===== src/rtl/console_pkg.sv =====
// Shared constants and drain-FSM state type for the console transmit FIFO.
package console_pkg;

    localparam int          BYTE_W   = 8;
    localparam logic [7:0]  ASCII_CR = 8'h0D;
    localparam logic [7:0]  ASCII_LF = 8'h0A;

    typedef enum logic {
        TX_IDLE = 1'b0,
        TX_SEND = 1'b1
    } tx_state_e;

endpackage


===== src/rtl/console_fifo_mem.sv =====
// DEPTH x BYTE_W register array: one synchronous write port, asynchronous read port.
module console_fifo_mem
    import console_pkg::*;
#(
    parameter int DEPTH  = 16,
    parameter int ADDR_W = $clog2(DEPTH)
) (
    input  logic              clk,
    input  logic              i_we,
    input  logic [ADDR_W-1:0] i_waddr,
    input  logic [BYTE_W-1:0] i_wdata,
    input  logic [ADDR_W-1:0] i_raddr,
    output logic [BYTE_W-1:0] o_rdata
);

    logic [BYTE_W-1:0] r_mem [DEPTH];

    // Storage write; contents are don't-care until the level counter covers them.
    always_ff @(posedge clk) begin
        if (i_we) begin
            r_mem[i_waddr] <= i_wdata;
        end
    end

    assign o_rdata = r_mem[i_raddr];

endmodule


===== src/rtl/console_tx_fifo.sv =====
// Byte FIFO feeding simpleuart via its we/wait handshake.
// Define CONSOLE_TX_CRLF_EN to expand every LF into a CR, LF pair on the line.
module console_tx_fifo
    import console_pkg::*;
#(
    parameter  int DEPTH   = 16,
    localparam int LEVEL_W = $clog2(DEPTH) + 1
) (
    input  logic               clk,
    input  logic               resetn,
    input  logic               push_valid,
    input  logic [7:0]         push_data,
    output logic               push_ready,
    output logic [LEVEL_W-1:0] level,
    output logic               overflow,
    input  logic               clr_overflow,
    output logic               uart_dat_we,
    output logic [31:0]        uart_dat_di,
    input  logic               uart_dat_wait
);

    localparam int PTR_W = LEVEL_W - 1;

    logic [PTR_W-1:0]   r_wr_ptr;
    logic [PTR_W-1:0]   r_rd_ptr;
    logic [LEVEL_W-1:0] r_level;
    logic               r_overflow;
    tx_state_e          r_state;
    logic               r_we;
    logic [31:0]        r_di;

    tx_state_e          w_state_nxt;
    logic               w_we_nxt;
    logic [31:0]        w_di_nxt;
    logic               w_push;
    logic               w_pop;
    logic [BYTE_W-1:0]  w_head;

`ifdef CONSOLE_TX_CRLF_EN
    logic               r_cr_sent;
    logic               r_send_cr;
    logic               w_send_cr_nxt;
    logic               w_cr_set;
`endif

    assign push_ready  = (r_level != LEVEL_W'(DEPTH));
    assign w_push      = push_valid && push_ready;
    assign level       = r_level;
    assign overflow    = r_overflow;
    assign uart_dat_we = r_we;
    assign uart_dat_di = r_di;

    console_fifo_mem #(
        .DEPTH  (DEPTH),
        .ADDR_W (PTR_W)
    ) u_mem (
        .clk     (clk),
        .i_we    (w_push),
        .i_waddr (r_wr_ptr),
        .i_wdata (push_data),
        .i_raddr (r_rd_ptr),
        .o_rdata (w_head)
    );

    // Pointers, occupancy and sticky overflow; full is judged before any same-cycle pop.
    always_ff @(posedge clk or negedge resetn) begin
        if (!resetn) begin
            r_wr_ptr   <= {PTR_W{1'b0}};
            r_rd_ptr   <= {PTR_W{1'b0}};
            r_level    <= {LEVEL_W{1'b0}};
            r_overflow <= 1'b0;
        end else begin
            if (w_push) begin
                r_wr_ptr <= r_wr_ptr + PTR_W'(1);
            end
            if (w_pop) begin
                r_rd_ptr <= r_rd_ptr + PTR_W'(1);
            end
            case ({w_push, w_pop})
                2'b10:   r_level <= r_level + LEVEL_W'(1);
                2'b01:   r_level <= r_level - LEVEL_W'(1);
                default: r_level <= r_level;
            endcase
            if (clr_overflow) begin
                r_overflow <= 1'b0;
            end else if (push_valid && !push_ready) begin
                r_overflow <= 1'b1;
            end
        end
    end

    // Drain FSM next state and next registered UART outputs.
    always_comb begin
        w_state_nxt = r_state;
        w_we_nxt    = r_we;
        w_di_nxt    = r_di;
        w_pop       = 1'b0;
`ifdef CONSOLE_TX_CRLF_EN
        w_send_cr_nxt = r_send_cr;
        w_cr_set      = 1'b0;
`endif
        case (r_state)
            TX_IDLE: begin
                if (r_level != LEVEL_W'(0)) begin
                    w_we_nxt    = 1'b1;
                    w_state_nxt = TX_SEND;
`ifdef CONSOLE_TX_CRLF_EN
                    if ((w_head == ASCII_LF) && !r_cr_sent) begin
                        w_di_nxt      = {{(32-BYTE_W){1'b0}}, ASCII_CR};
                        w_send_cr_nxt = 1'b1;
                    end else begin
                        w_di_nxt      = {{(32-BYTE_W){1'b0}}, w_head};
                        w_send_cr_nxt = 1'b0;
                    end
`else
                    w_di_nxt    = {{(32-BYTE_W){1'b0}}, w_head};
`endif
                end else begin
                    w_we_nxt    = 1'b0;
                end
            end
            TX_SEND: begin
                if (r_we && !uart_dat_wait) begin
                    w_we_nxt    = 1'b0;
                    w_state_nxt = TX_IDLE;
`ifdef CONSOLE_TX_CRLF_EN
                    // An inserted CR leaves the LF at the head for the next transfer.
                    if (r_send_cr) begin
                        w_cr_set = 1'b1;
                    end else begin
                        w_pop    = 1'b1;
                    end
`else
                    w_pop       = 1'b1;
`endif
                end else begin
                    w_we_nxt    = r_we;
                end
            end
            default: begin
                w_we_nxt    = 1'b0;
                w_state_nxt = TX_IDLE;
            end
        endcase
    end

    // Drain FSM state and registered UART outputs; reset drops we immediately.
    always_ff @(posedge clk or negedge resetn) begin
        if (!resetn) begin
            r_state <= TX_IDLE;
            r_we    <= 1'b0;
            r_di    <= 32'h0000_0000;
        end else begin
            r_state <= w_state_nxt;
            r_we    <= w_we_nxt;
            r_di    <= w_di_nxt;
        end
    end

`ifdef CONSOLE_TX_CRLF_EN
    // CR-insertion bookkeeping: cr_sent marks that the head LF already had its CR.
    always_ff @(posedge clk or negedge resetn) begin
        if (!resetn) begin
            r_cr_sent <= 1'b0;
            r_send_cr <= 1'b0;
        end else begin
            r_send_cr <= w_send_cr_nxt;
            if (w_cr_set) begin
                r_cr_sent <= 1'b1;
            end else if (w_pop) begin
                r_cr_sent <= 1'b0;
            end
        end
    end
`endif

endmodule


===== config.mk =====
export PLATFORM = ihp-sg13g2
export DESIGN_NAME = console_tx_fifo
export DESIGN_NICKNAME = d
export VERILOG_FILES = /design/src/rtl/console_pkg.sv /design/src/rtl/console_fifo_mem.sv /design/src/rtl/console_tx_fifo.sv
export SDC_FILE = /design/constraint.sdc
export NUM_CORES = 1
export LEC_CHECK = 0
export ABC_AREA = 1
export BUFFER_PORTS_ARGS = -buffer_cell sg13g2_buf_2
export CORE_ASPECT_RATIO = 0.5
export CORE_MARGIN = 20
export CORE_UTILIZATION = 55
export CTS_CLUSTER_DIAMETER = 80
export DETAILED_ROUTE_END_ITERATION = 10
export GPL_ROUTABILITY_DRIVEN = 0
export PLACE_DENSITY_LB_ADDON = 0.05
export SYNTH_ARGS = -nofsm -noshare
export SYNTH_HDL_FRONTEND = slang
export SYNTH_SLANG_ARGS = --single-unit

===== constraint.sdc =====
create_clock -name clk -period 1.25 [get_ports clk]
set_input_delay 0.25 -clock clk [delete_from_list [all_inputs] [get_ports clk]]
set_output_delay 0.25 -clock clk [all_outputs]
set_load 0.02 [all_outputs]

==> run_summary.xml, run 1 <==
<?xml version="1.0" encoding="UTF-8"?>
<metrics>
  <group name="power">
    <metric name="sequentialPowerShare" unit="%">48.5</metric>
    <metric name="cell_leakage_power" unit="nW">504</metric>
    <metric name="ir_worst_vdd" unit="mV">24.6</metric>
    <metric name="design_power_total" unit="mW">21.5</metric>
    <metric name="p_clk_share" unit="%">25.9</metric>
    <metric name="pwr-share-comb" unit="%">25.7</metric>
    <metric name="netSwitchingFraction" unit="%">26.7</metric>
    <metric name="netSwitchingPower" unit="mW">5.73</metric>
    <metric name="pwr_density_cell" unit="nW/µm²">1280</metric>
    <metric name="cell_internal_power" unit="mW">15.7</metric>
  </group>
  <group name="global_route">
    <metric name="first_global_vias" unit="">6168</metric>
    <metric name="grt_pass1_wl" unit="µm">41700</metric>
    <metric name="grt_overflow" unit="">0</metric>
    <metric name="groute.usage.overall" unit="%">9.51</metric>
    <metric name="initial_antenna_violation_count" unit="">0</metric>
    <metric name="grt_start_max_net_pins" unit="">17</metric>
  </group>
  <group name="sta">
    <metric name="slew_headroom" unit="%">86.9</metric>
    <metric name="shortest_period_the_worst_path_allows" unit="ps">1260</metric>
    <metric name="grt_setup_unrepaired" unit="">yes</metric>
    <metric name="layout_worst_path_cycle_share" unit="%">100</metric>
    <metric name="final-setup-viol-count" unit="">1</metric>
    <metric name="number_of_max_fanout_violations_in_the_final_report" unit="">1</metric>
    <metric name="max_clock_freq" unit="MHz">797</metric>
    <metric name="finalClockSkew" unit="ps">7.32</metric>
    <metric name="final_hold_viol_count" unit="">0</metric>
    <metric name="drv_slew" unit="">0</metric>
    <metric name="worstMarginPinSlew" unit="ps">328</metric>
    <metric name="final.setup.worst_slack" unit="ps">-5.14</metric>
  </group>
  <group name="worst_setup_path">
    <metric name="critPathRequiredTime" unit="ps">1500</metric>
    <metric name="critical-path-top-delay-family" unit="">simple AND/OR/NAND/NOR gates</metric>
    <metric name="worst-path-max-fanout" unit="">6</metric>
    <metric name="critPathLaunchType" unit="">flip-flop</metric>
    <metric name="cp-end-kind" unit="">flip-flop</metric>
    <metric name="crit_buf_inv" unit="">3</metric>
    <metric name="crit_path_arrival_time" unit="ps">1500</metric>
    <metric name="slowest_delay" unit="ps">220</metric>
    <metric name="critical_path.cell_chain" unit="">inv_2 &gt; nor2_2 &gt; buf_8 &gt; buf_8 &gt; a22oi_1 &gt; nand3_1 &gt; nand3_1 &gt; a21oi_1 &gt; a21o_1</metric>
    <metric name="timing.setup.critical_path_class" unit="">reg -&gt; reg</metric>
    <metric name="worst_path_max_delay_cell" unit="">nand3_1</metric>
  </group>
  <group name="floorplan">
    <metric name="die_h" unit="µm">149</metric>
    <metric name="design.die.area" unit="µm²">38400</metric>
    <metric name="io_pins" unit="">53</metric>
    <metric name="n_tap_cell" unit="">0</metric>
    <metric name="initial_core_util" unit="%">56.7</metric>
    <metric name="die_x" unit="µm">258</metric>
    <metric name="rows" unit="">28</metric>
    <metric name="core_area" unit="µm²">23000</metric>
  </group>
  <group name="logic_synthesis">
    <metric name="syn-cell-area" unit="µm²">13100</metric>
    <metric name="synthesized_instance_count" unit="">803</metric>
    <metric name="ys_dominant_reg_cell" unit="">dfrbpq_1</metric>
    <metric name="post_synth_num_cell_types" unit="">27</metric>
    <metric name="synthesis.yosys.warnings" unit="">1</metric>
    <metric name="synth_area_per_cell" unit="µm²">16.3</metric>
    <metric name="synth-seq-cells" unit="">152</metric>
    <metric name="sequential_share_of_the_synthesized_area" unit="%">57.0</metric>
  </group>
  <group name="placement">
    <metric name="place.port_buffers" unit="">28</metric>
    <metric name="placed_cells_incl_taps" unit="">1016</metric>
    <metric name="dp_hpwl" unit="µm">21000</metric>
  </group>
  <group name="final_layout">
    <metric name="nets" unit="">1097</metric>
    <metric name="layout.filler_cells" unit="">1065</metric>
    <metric name="area.growth.synth_to_final" unit="%">28.6</metric>
    <metric name="drive_above_1_share" unit="%">17.7</metric>
    <metric name="antenna_cells_inserted" unit="">0</metric>
    <metric name="instances_no_fill" unit="">1091</metric>
  </group>
  <group name="route">
    <metric name="routed_wirelength" unit="µm">27700</metric>
    <metric name="metal3WireLength" unit="µm">13700</metric>
    <metric name="first_pass_iters" unit="">4</metric>
    <metric name="metal4RoutedLength" unit="µm">701</metric>
    <metric name="metal2_length" unit="µm">13200</metric>
    <metric name="post_drt_wl_per_cell" unit="µm">25.4</metric>
    <metric name="drt_first_iter_violations" unit="">315</metric>
    <metric name="drt-vias-per-instance" unit="">5.61</metric>
    <metric name="drc_errors" unit="">0</metric>
    <metric name="num_vias" unit="">6116</metric>
    <metric name="ant_nets" unit="">0</metric>
  </group>
  <group name="clocking">
    <metric name="clock_sinks" unit="">152</metric>
    <metric name="htree_num_levels" unit="">5</metric>
    <metric name="worst_skew_pair.late_latency" unit="ps">370</metric>
    <metric name="clk_path_buf_depth" unit="">3</metric>
    <metric name="cts-root-buf" unit="">buf_8</metric>
    <metric name="clock_slew_at_the_register_clock_pins_of_the_worst_setup_and_hold_paths" unit="ps">30</metric>
    <metric name="cts-buffers-inserted" unit="">49</metric>
    <metric name="cts_tree" unit="">done</metric>
  </group>
  <group name="outcome">
    <metric name="run_status" unit="">complete, but fails checks</metric>
    <metric name="failed_checks" unit="">fanout limit, setup timing</metric>
  </group>
  <group name="flow_run">
    <metric name="maxCapViolations" unit="">0</metric>
  </group>
  <group name="worst_hold_path">
    <metric name="holdCritPathClass" unit="">in -&gt; reg</metric>
  </group>
</metrics>
==> power by group through the flow <==
| stage | Sequential, mW | Clock, mW | Combinational, mW |
|---|---|---|---|
| 2_1_floorplan | 10.2 | 0 | 3.35 |
| 3_3_place_gp | 10.4 | 0 | 5.06 |
| 3_5_place_dp | 10.4 | 0 | 5.16 |
| 4_1_cts | 10.4 | 5.56 | 5.24 |
| 5_1_grt | 10.5 | 5.78 | 6.07 |
| 6_report | 10.4 | 5.55 | 5.51 |
==> layout by cell type (no fill, tap or decap), types with 16 or more instances in the layout <==
master | Yosys | routed
nand3_1 | 70 | 70
buf_4 | 4 | 17
buf_8 | 0 | 52
buf_2 | 21 | 56
nand2_1 | 150 | 147
a21oi_1 | 51 | 50
dfrbpq_1 | 152 | 146
buf_1 | 45 | 58
buf_16 | 0 | 16
nand2b_1 | 47 | 47
tielo | 1 | 24
inv_1 | 33 | 38
nand2_2 | 24 | 27
tiehi | 1 | 128
nor2_1 | 20 | 20
o21ai_1 | 132 | 132
==> cells in the mapped netlist (8+ instances only) <==
cell type,n,area [µm²]
dfrbpq_1,152,7450
nand2_1,150,1090
o21ai_1,132,1200
nand3_1,70,635
a21oi_1,51,463
nand2b_1,47,426
buf_1,45,327
inv_1,33,180
nand2_2,24,261
buf_2,21,191
nor2_1,20,145
a22oi_1,13,141
xnor2_1,10,145
a21o_1,8,102
==> worst min-delay path: stages <==
cell	delay, ps
buf_2	60
nand2_1	40
o21ai_1	40
==> registers in the layout (all words and copies together) (netlist names) <==
register,count
uart_dat_di,8
uart_dat_we,1
u_mem.r_mem,128
r_wr_ptr,4
r_rd_ptr,4
level,5
r_state,1
overflow,1
==> kinds of logic after synthesis <==
logic type / after synthesis / synth area share (%)
buffers and inverters: 107 / 6.00
AO/OA/AOI/OAI: 206 / 14.8
flip-flops: 152 / 57.0
other: 2 / 0.111
AND/OR/NAND/NOR: 325 / 20.8
XOR/XNOR: 11 / 1.22
==> metrics by stage <==
stage | utilization (%) | setup slack, ps | TNS (ps) | hold WS, ps | instance area [µm²]
CTS | 71.8 | 0.347 | 0 | 28.9 | 16500
floorplan | - | -62.6 | -143 | 266 | 14200
detailed placement | 64.9 | -28.4 | -55.1 | 279 | 14900
global placement | 64.9 | -49.7 | -49.7 | 274 | 14900
finish | 73.0 | -5.14 | -5.14 | 51.8 | 16800
global route | 73.0 | -54.8 | -291 | 27.0 | 16800
==> layout make-up <==
| cell class | instances | area [µm²] | area share, % |
|---|---|---|---|
| flip-flops and latches | 152 | 7460 | 44.4 |
| multi-input cells | 542 | 4830 | 28.7 |
| repair buffers | 150 | 1630 | 9.72 |
| clock buffers | 50 | 1510 | 9.00 |
| tie cells | 152 | 1100 | 6.57 |
| inverters | 37 | 218 | 1.30 |
| clock inverters | 8 | 43.5 | 0.259 |
==> worst paths after layout <==
path | slack, ps | start | end | cells past startpoint
max reg2reg | -5 | r_rd_ptr[1] | uart_dat_di[7] | 9
max in group asynchronous | 740 | resetn | uart_dat_di[3] | 2
min in group asynchronous | 170 | resetn | level[1] | 1
min | 50 | push_data[6] | u_mem.r_mem[13][6] | 3
max | -5 | r_rd_ptr[1] | uart_dat_di[7] | 9
min reg2reg | 290 | u_mem.r_mem[1][2] | u_mem.r_mem[1][2] | 2
==> routing by layer <==
layer | up-vias | share of wire [%] | GRT usage [%]
Metal1 | 3206 | - | -
Metal2 | 2773 | 48 | 21.0
Metal3 | 128 | 50 | 17.4
Metal4 | 9 | 2.5 | 0
Metal5 | - | 0.27 | 0
==> repair_timing <==
action,CTS,global route
gates resized for setup,6,34
pin swaps,0,15
endpoints found under the hold margin,1,0
setup buffers,0,16
endpoints found under the setup margin,7,68
hold buffers,1,0
No activity file was read; power rests on OpenSTA's default activity.
==> run 2, diff against run 1 <==
CORE_ASPECT_RATIO = 1.5   (was 0.5)
CTS_CLUSTER_SIZE = 6   (was default)
GPL_ROUTABILITY_DRIVEN = default   (was 0)
==> run 2 against run 1 <==
Against the previous run:
- the flow finishes with violations (fanout limit)
- cell count did not move
- worst hold slack got worse by 3.2 ps
- register-to-register slack improved by 50 ps
- fmax rose by 3.9%
- design area fell by 0.15%
- setup slack improved by 47 ps
- global-route usage rose by 0.36 points
- routed wire length barely moved
==> run_summary.xml, run 2 (synthesis gave the netlist of run 1 again) <==
<?xml version="1.0" encoding="UTF-8"?>
<metrics>
  <group name="outcome">
    <metric name="run_status" unit="">complete, but fails checks</metric>
    <metric name="failed_checks" unit="">fanout limit</metric>
  </group>
  <group name="sta">
    <metric name="slew_headroom" unit="%">89.4</metric>
    <metric name="timing.setup.tns" unit="ps">0</metric>
    <metric name="grt_setup_unrepaired" unit="">yes</metric>
    <metric name="final-setup-viol-count" unit="">0</metric>
    <metric name="max_clock_freq" unit="MHz">828</metric>
    <metric name="drv_slew" unit="">0</metric>
    <metric name="hold-worst-slack" unit="ps">48.6</metric>
    <metric name="final_hold_viol_count" unit="">0</metric>
    <metric name="layout_worst_path_cycle_share" unit="%">96.6</metric>
    <metric name="number_of_max_fanout_violations_in_the_final_report" unit="">1</metric>
    <metric name="finalClockSkew" unit="ps">17.7</metric>
    <metric name="shortest_period_the_worst_path_allows" unit="ps">1210</metric>
    <metric name="worstMarginPinSlew" unit="ps">265</metric>
  </group>
  <group name="worst_hold_path">
    <metric name="holdCritPathClass" unit="">in -&gt; reg</metric>
    <metric name="hold_path_end" unit="">u_mem.r_mem[13][3]</metric>
    <metric name="hold_depth" unit="">3</metric>
    <metric name="worst_hold_startpoint" unit="">push_data[3]</metric>
  </group>
  <group name="route">
    <metric name="num_vias" unit="">6300</metric>
    <metric name="post_drt_wl_per_cell" unit="µm">25.4</metric>
    <metric name="first_pass_iters" unit="">4</metric>
    <metric name="drt-vias-per-instance" unit="">5.77</metric>
    <metric name="metal4RoutedLength" unit="µm">1580</metric>
    <metric name="drc_errors" unit="">0</metric>
    <metric name="routed_wirelength" unit="µm">27700</metric>
    <metric name="ant_nets" unit="">0</metric>
    <metric name="drt_first_iter_violations" unit="">405</metric>
    <metric name="metal2_length" unit="µm">15100</metric>
    <metric name="metal3WireLength" unit="µm">11000</metric>
  </group>
  <group name="floorplan">
    <metric name="die_h" unit="µm">229</metric>
    <metric name="io_pins" unit="">53</metric>
    <metric name="n_tap_cell" unit="">0</metric>
    <metric name="design.die.area" unit="µm²">37900</metric>
    <metric name="rows" unit="">49</metric>
    <metric name="initial_core_util" unit="%">56.3</metric>
    <metric name="die_x" unit="µm">166</metric>
    <metric name="core_area" unit="µm²">23200</metric>
  </group>
  <group name="clocking">
    <metric name="cts-root-buf" unit="">buf_8</metric>
    <metric name="clk_path_buf_depth" unit="">3</metric>
    <metric name="worst_skew_pair.late_latency" unit="ps">380</metric>
    <metric name="clock_slew_at_the_register_clock_pins_of_the_worst_setup_and_hold_paths" unit="ps">30</metric>
    <metric name="cts-buffers-inserted" unit="">49</metric>
    <metric name="clock_sinks" unit="">152</metric>
    <metric name="htree_num_levels" unit="">5</metric>
    <metric name="cts_tree" unit="">done</metric>
  </group>
  <group name="placement">
    <metric name="dp_hpwl" unit="µm">21200</metric>
    <metric name="detailed_place.area" unit="µm²">14800</metric>
    <metric name="gpl.final_weighted_congestion" unit="">0.570</metric>
    <metric name="place.port_buffers" unit="">28</metric>
  </group>
  <group name="worst_setup_path">
    <metric name="reg2reg_slack" unit="ps">40</metric>
    <metric name="critPathRequiredTime" unit="ps">1490</metric>
    <metric name="critical-path-top-delay-family" unit="">simple AND/OR/NAND/NOR gates</metric>
    <metric name="critical_path.cell_chain" unit="">nor2_2 &gt; nand3_1 &gt; nand2_2 &gt; buf_8 &gt; nor2b_2 &gt; nand2_2 &gt; nor2_2 &gt; buf_4 &gt; nor2_1 &gt; a21oi_1</metric>
    <metric name="cp-end-kind" unit="">flip-flop</metric>
    <metric name="slowest_delay" unit="ps">190</metric>
    <metric name="worst_path_max_delay_cell" unit="">dfrbpq_2</metric>
    <metric name="r2r_start" unit="">level[3]</metric>
    <metric name="worst_r2r_endpoint" unit="">u_mem.r_mem[15][6]</metric>
    <metric name="timing.setup.critical_path_class" unit="">reg -&gt; reg</metric>
    <metric name="worst_r2r_path_depth" unit="">10</metric>
    <metric name="crit_path_arrival_time" unit="ps">1450</metric>
    <metric name="worst-path-max-fanout" unit="">8</metric>
    <metric name="crit_buf_inv" unit="">2</metric>
    <metric name="critPathLaunchType" unit="">flip-flop</metric>
  </group>
  <group name="global_route">
    <metric name="first_global_vias" unit="">6206</metric>
    <metric name="groute.usage.overall" unit="%">9.87</metric>
    <metric name="initial_antenna_violation_count" unit="">0</metric>
    <metric name="grt_start_max_net_pins" unit="">17</metric>
    <metric name="grt_pass1_wl" unit="µm">42600</metric>
    <metric name="grt_overflow" unit="">0</metric>
  </group>
  <group name="final_layout">
    <metric name="layout.cells.most_common_list" unit="">147 x dfrbpq_1, 146 x nand2_1, 132 x o21ai_1</metric>
    <metric name="regArea" unit="µm²">7460</metric>
    <metric name="nets" unit="">1098</metric>
    <metric name="multi_input_area" unit="µm²">4830</metric>
    <metric name="drive_above_1_share" unit="%">17.5</metric>
    <metric name="register_bank_with_the_most_flops" unit="">u_mem.r_mem</metric>
    <metric name="antenna_cells_inserted" unit="">0</metric>
    <metric name="mostFrequentLayoutCell" unit="">dfrbpq_1</metric>
    <metric name="layout.filler_cells" unit="">1080</metric>
    <metric name="postLayoutCellArea" unit="µm²">16800</metric>
    <metric name="area.growth.synth_to_final" unit="%">28.4</metric>
    <metric name="largest_reg_flops" unit="">128</metric>
  </group>
  <group name="power">
    <metric name="cell_leakage_power" unit="nW">519</metric>
    <metric name="ir_worst_vdd" unit="mV">35.3</metric>
    <metric name="pwr_density_cell" unit="nW/µm²">1270</metric>
  </group>
  <group name="flow_run">
    <metric name="maxCapViolations" unit="">0</metric>
  </group>
</metrics>
run 2: changes by cell type in the layout (fill, tap and decap cells not counted):
cell / previous run / this run
dfrbpq_1: 146 / 147
inv_2: 6 / 3
buf_2: 56 / 61
dfrbpq_2: 6 / 5
nand2_2: 27 / 28
buf_4: 17 / 12
inv_1: 38 / 40
inv_4: 1 / 2
nand2_1: 147 / 146
run 2: worst max-delay path by stage:
stage,slack (ps),endpoint,cells after the start,from
3_3_place_gp,30,uart_dat_di[0],10,r_rd_ptr[0]
2_1_floorplan,-60,level[3],11,level[0]
4_1_cts,-2,level[3],11,level[3]
3_5_place_dp,-3,u_mem.r_mem[1][7],8,push_valid
6_report,40,u_mem.r_mem[15][6],10,level[3]
5_1_grt,-70,u_mem.r_mem[7][5],10,level[2]
run 2: metrics by stage:
step	instances	power [mW]	util [%]	setup slack, ps
finish	1091	21.3	72.3	42.0
global route	1091	22.3	72.3	-73.7
CTS	1073	21.0	70.5	-1.54
detailed placement	1011	15.5	63.6	-3.34
global placement	1011	15.3	63.6	33.1
floorplan	953	13.5	-	-62.6
run 2: worst min-delay path, cell delays in order:
cell and delay [ps]:
buf_2 60, nand2_1 40, o21ai_1 40
run 2: final cells by class:
class	count	area share, %
flip-flops and latches	152	44.5
multi-input cells	542	28.8
clock inverters	8	0.260
inverters	37	1.30
clock buffers	49	8.97
tie cells	152	6.58
repair buffers	151	9.62
run 2: layer usage:
metal,GRT usage (%),up-vias,share of wire (%)
Metal1,-,3184,-
Metal4,0.278,0,5.7
Metal5,0,-,0
Metal2,27.3,2885,54
Metal3,13.7,231,40
run 2: where the power goes:
part / switching [mW] / internal, mW / total (mW)
Clock: 1.66 / 3.81 / 5.48
Sequential: 0.841 / 9.56 / 10.4
Combinational: 3.12 / 2.33 / 5.45
Total: 5.62 / 15.7 / 21.3
run 2: timing repair:
item,CTS,global route
hold buffers,1,0
setup buffers,4,19
gates resized for setup,3,47
endpoints found under the setup margin,12,120
pin swaps,5,16
hold endpoints to repair,1,0
==> run 3, diff against run 2 <==
ABC_AREA = default   (was 1)
==> run 3 against run 2 <==
Against the previous run:
- the run still ends with fanout limit unresolved
- global-route usage is 2.0 points lower
- first-iteration DRC count is 67% lower
- area after synthesis is 1.4% higher
- core utilization is 2.1 points lower
- synthesized cell count is 37% lower
- critical path type unchanged
- critical endpoint is now u_mem.r_mem[10][6]
==> run_summary.xml, run 3 <==
<?xml version="1.0" encoding="UTF-8"?>
<metrics>
  <group name="global_route">
    <metric name="grt_pass1_wl" unit="µm">33800</metric>
    <metric name="grt_start_max_net_pins" unit="">17</metric>
    <metric name="first_global_vias" unit="">4755</metric>
    <metric name="groute.usage.overall" unit="%">7.87</metric>
    <metric name="grt_overflow" unit="">0</metric>
    <metric name="initial_antenna_violation_count" unit="">0</metric>
  </group>
  <group name="worst_setup_path">
    <metric name="critical_path.cell_chain" unit="">nor4_2 &gt; buf_2 &gt; a21oi_2 &gt; buf_1 &gt; buf_1 &gt; nand3_1 &gt; buf_8 &gt; mux2_1</metric>
    <metric name="crit_path_arrival_time" unit="ps">1460</metric>
    <metric name="critPathRequiredTime" unit="ps">1500</metric>
    <metric name="critPathLaunchType" unit="">flip-flop</metric>
    <metric name="slowest_delay" unit="ps">190</metric>
    <metric name="cp-end-kind" unit="">flip-flop</metric>
    <metric name="worst_path_max_delay_cell" unit="">dfrbpq_2</metric>
    <metric name="timing.setup.critical_path_class" unit="">reg -&gt; reg</metric>
    <metric name="reg2reg_slack" unit="ps">30</metric>
    <metric name="worst_path_most_repeated_cell" unit="">buf_1</metric>
    <metric name="worst-path-max-fanout" unit="">8</metric>
    <metric name="worst_r2r_path_depth" unit="">8</metric>
  </group>
  <group name="floorplan">
    <metric name="die_h" unit="µm">230</metric>
    <metric name="initial_core_util" unit="%">56.6</metric>
    <metric name="core_area" unit="µm²">23400</metric>
    <metric name="die_x" unit="µm">167</metric>
    <metric name="io_pins" unit="">53</metric>
    <metric name="design.die.area" unit="µm²">38300</metric>
    <metric name="rows" unit="">49</metric>
    <metric name="n_tap_cell" unit="">0</metric>
  </group>
  <group name="sta">
    <metric name="grt_setup_unrepaired" unit="">yes</metric>
    <metric name="number_of_max_fanout_violations_in_the_final_report" unit="">1</metric>
    <metric name="final-setup-viol-count" unit="">0</metric>
    <metric name="finalClockSkew" unit="ps">6.85</metric>
    <metric name="drv_slew" unit="">0</metric>
    <metric name="worstMarginPinSlew" unit="ps">248</metric>
    <metric name="final.setup.worst_slack" unit="ps">31.0</metric>
    <metric name="max_clock_freq" unit="MHz">820</metric>
    <metric name="slew_headroom" unit="%">90.1</metric>
    <metric name="layout_worst_path_cycle_share" unit="%">97.5</metric>
    <metric name="shortest_period_the_worst_path_allows" unit="ps">1220</metric>
    <metric name="final_hold_viol_count" unit="">0</metric>
  </group>
  <group name="logic_synthesis">
    <metric name="post_synth_num_cell_types" unit="">31</metric>
    <metric name="syn-cell-area" unit="µm²">13200</metric>
    <metric name="synth.top_cell.area_share" unit="%">56.2</metric>
    <metric name="synthesis.yosys.warnings" unit="">1</metric>
    <metric name="synthesized_instance_count" unit="">503</metric>
    <metric name="synth.area.top_cells" unit="">dfrbpq_1 56%, mux2_1 22%, mux4_1 9.5%</metric>
    <metric name="yosys-top-cells-count" unit="">158 x mux2_1, 152 x dfrbpq_1, 48 x buf_1</metric>
    <metric name="most_frequent_cell_after_synthesis" unit="">mux2_1</metric>
    <metric name="ys_dominant_reg_cell" unit="">dfrbpq_1</metric>
    <metric name="synth-seq-cells" unit="">152</metric>
    <metric name="synth_area_per_cell" unit="µm²">26.3</metric>
    <metric name="sequential_share_of_the_synthesized_area" unit="%">56.2</metric>
    <metric name="yosys.area.top_type" unit="">dfrbpq_1</metric>
  </group>
  <group name="route">
    <metric name="ant_nets" unit="">0</metric>
    <metric name="drt-vias-per-instance" unit="">5.76</metric>
    <metric name="routed_wirelength" unit="µm">21500</metric>
    <metric name="post_drt_wl_per_cell" unit="µm">28.9</metric>
    <metric name="num_vias" unit="">4278</metric>
    <metric name="drt_first_iter_violations" unit="">134</metric>
    <metric name="drc_errors" unit="">0</metric>
    <metric name="first_pass_iters" unit="">4</metric>
  </group>
  <group name="clocking">
    <metric name="cts_tree" unit="">done</metric>
    <metric name="clk_path_buf_depth" unit="">3</metric>
    <metric name="cts-buffers-inserted" unit="">49</metric>
    <metric name="htree_num_levels" unit="">5</metric>
    <metric name="cts-root-buf" unit="">buf_8</metric>
    <metric name="worst_skew_pair.late_latency" unit="ps">370</metric>
    <metric name="clock_slew_at_the_register_clock_pins_of_the_worst_setup_and_hold_paths" unit="ps">30</metric>
    <metric name="clock_sinks" unit="">152</metric>
  </group>
  <group name="final_layout">
    <metric name="drive_above_1_share" unit="%">17.2</metric>
    <metric name="mostFrequentLayoutCell" unit="">mux2_1</metric>
    <metric name="nets" unit="">750</metric>
    <metric name="largest_reg_flops" unit="">128</metric>
    <metric name="postLayoutCellArea" unit="µm²">16400</metric>
    <metric name="register_bank_with_the_most_flops" unit="">u_mem.r_mem</metric>
    <metric name="area.growth.synth_to_final" unit="%">23.9</metric>
    <metric name="layout.cells.most_common_list" unit="">158 x mux2_1, 146 x dfrbpq_1, 128 x tiehi</metric>
    <metric name="antenna_cells_inserted" unit="">0</metric>
  </group>
  <group name="worst_hold_path">
    <metric name="hold_depth" unit="">3</metric>
    <metric name="holdCritPathClass" unit="">in -&gt; reg</metric>
  </group>
  <group name="outcome">
    <metric name="run_status" unit="">complete, but fails checks</metric>
    <metric name="failed_checks" unit="">fanout limit</metric>
  </group>
  <group name="placement">
    <metric name="dp_slack" unit="ps">28.2</metric>
    <metric name="gpl.final_weighted_congestion" unit="">0.556</metric>
    <metric name="dp_hpwl" unit="µm">15900</metric>
    <metric name="place.port_buffers" unit="">28</metric>
    <metric name="detailed_place.area" unit="µm²">14700</metric>
  </group>
  <group name="power">
    <metric name="ir_worst_vdd" unit="mV">17.5</metric>
    <metric name="pwr_density_cell" unit="nW/µm²">1320</metric>
    <metric name="cell_leakage_power" unit="nW">572</metric>
  </group>
  <group name="flow_run">
    <metric name="maxCapViolations" unit="">0</metric>
  </group>
</metrics>
-- run 3: cell count changes after synthesis, sizes merged, moves of 8 or more --
cell	change
a21o	-8
a21oi	-48
a22oi	-13
buf	+10
inv	-33
mux2	+158
mux4	+33
nand2	-168
nand2b	-46
nand3	-56
nor2	-21
o21ai	-129
-- run 3: final cells by class --
cell class,instances,area [µm²]
clock inverter,8,43.5
tie,152,1100
clock buffer,49,1500
fill,983,6980
timing repair buffer,113,1340
sequential,152,7460
inverter,4,21.8
multi-input combinational,265,4940
-- run 3: worst paths after layout --
path	start	end
min in group asynchronous	resetn	r_rd_ptr[1]
max	level[2]	u_mem.r_mem[10][6]
max reg2reg	level[2]	u_mem.r_mem[10][6]
min reg2reg	r_rd_ptr[3]	r_rd_ptr[3]
min	uart_dat_wait	uart_dat_we
max in group asynchronous	resetn	r_wr_ptr[1]
-- run 3: what timing repair did --
item	in CTS	in global routing
gates resized for setup	6	12
hold buffers	1	0
cloned	0	0
setup endpoints to repair	1	95
hold endpoints to repair	1	0
setup buffers	5	8
pin swaps	2	1
-- run 3: layer usage --
metal	vias to the layer above	wire length (µm)	track usage, %
Metal5	-	0	0
Metal4	0	174	0.0721
Metal3	32	9250	11.9
Metal2	1967	12100	20.6
Metal1	2279	-	-
-- run 3: critical path: cells and delay by family, from the launching register on --
family / cells / cell delay (ps)
flip-flops: 1 / 190
AO/OA/AOI/OAI: 1 / 110
AND/OR/NAND/NOR: 2 / 210
buffers and inverters: 4 / 420
multiplexers: 1 / 160
-- run 3: through the flow --
| stage | std cells | setup TNS (ps) | util (%) | hold WS, ps | power [mW] |
|---|---|---|---|---|---|
| 6_report | 743 | 0 | 70.1 | 80.1 | 21.6 |
| 5_1_grt | 743 | -515 | 70.1 | 50.7 | 22.5 |
| 4_1_cts | 735 | -0.144 | 69.6 | 52.5 | 21.6 |
| 3_5_place_dp | 672 | 0 | 62.7 | 271 | 16.1 |
| 3_3_place_gp | 672 | 0 | 62.7 | 271 | 15.9 |
| 2_1_floorplan | 653 | 0 | - | 298 | 14.7 |
-- run 3: kinds of logic after synthesis --
kind of cell	synth area share [%]
other	0.110
XOR/XNOR	1.43
AO/OA/AOI/OAI	0.630
AND/OR/NAND/NOR	3.96
flip-flops	56.2
multiplexers	31.1
buffers and inverters	6.48
-- run 3: where the power goes --
part           switching, mW  internal [mW]
Sequential             0.899           9.78
Clock                   1.65           3.81
Combinational           1.94           3.50
Total                   4.49           17.1
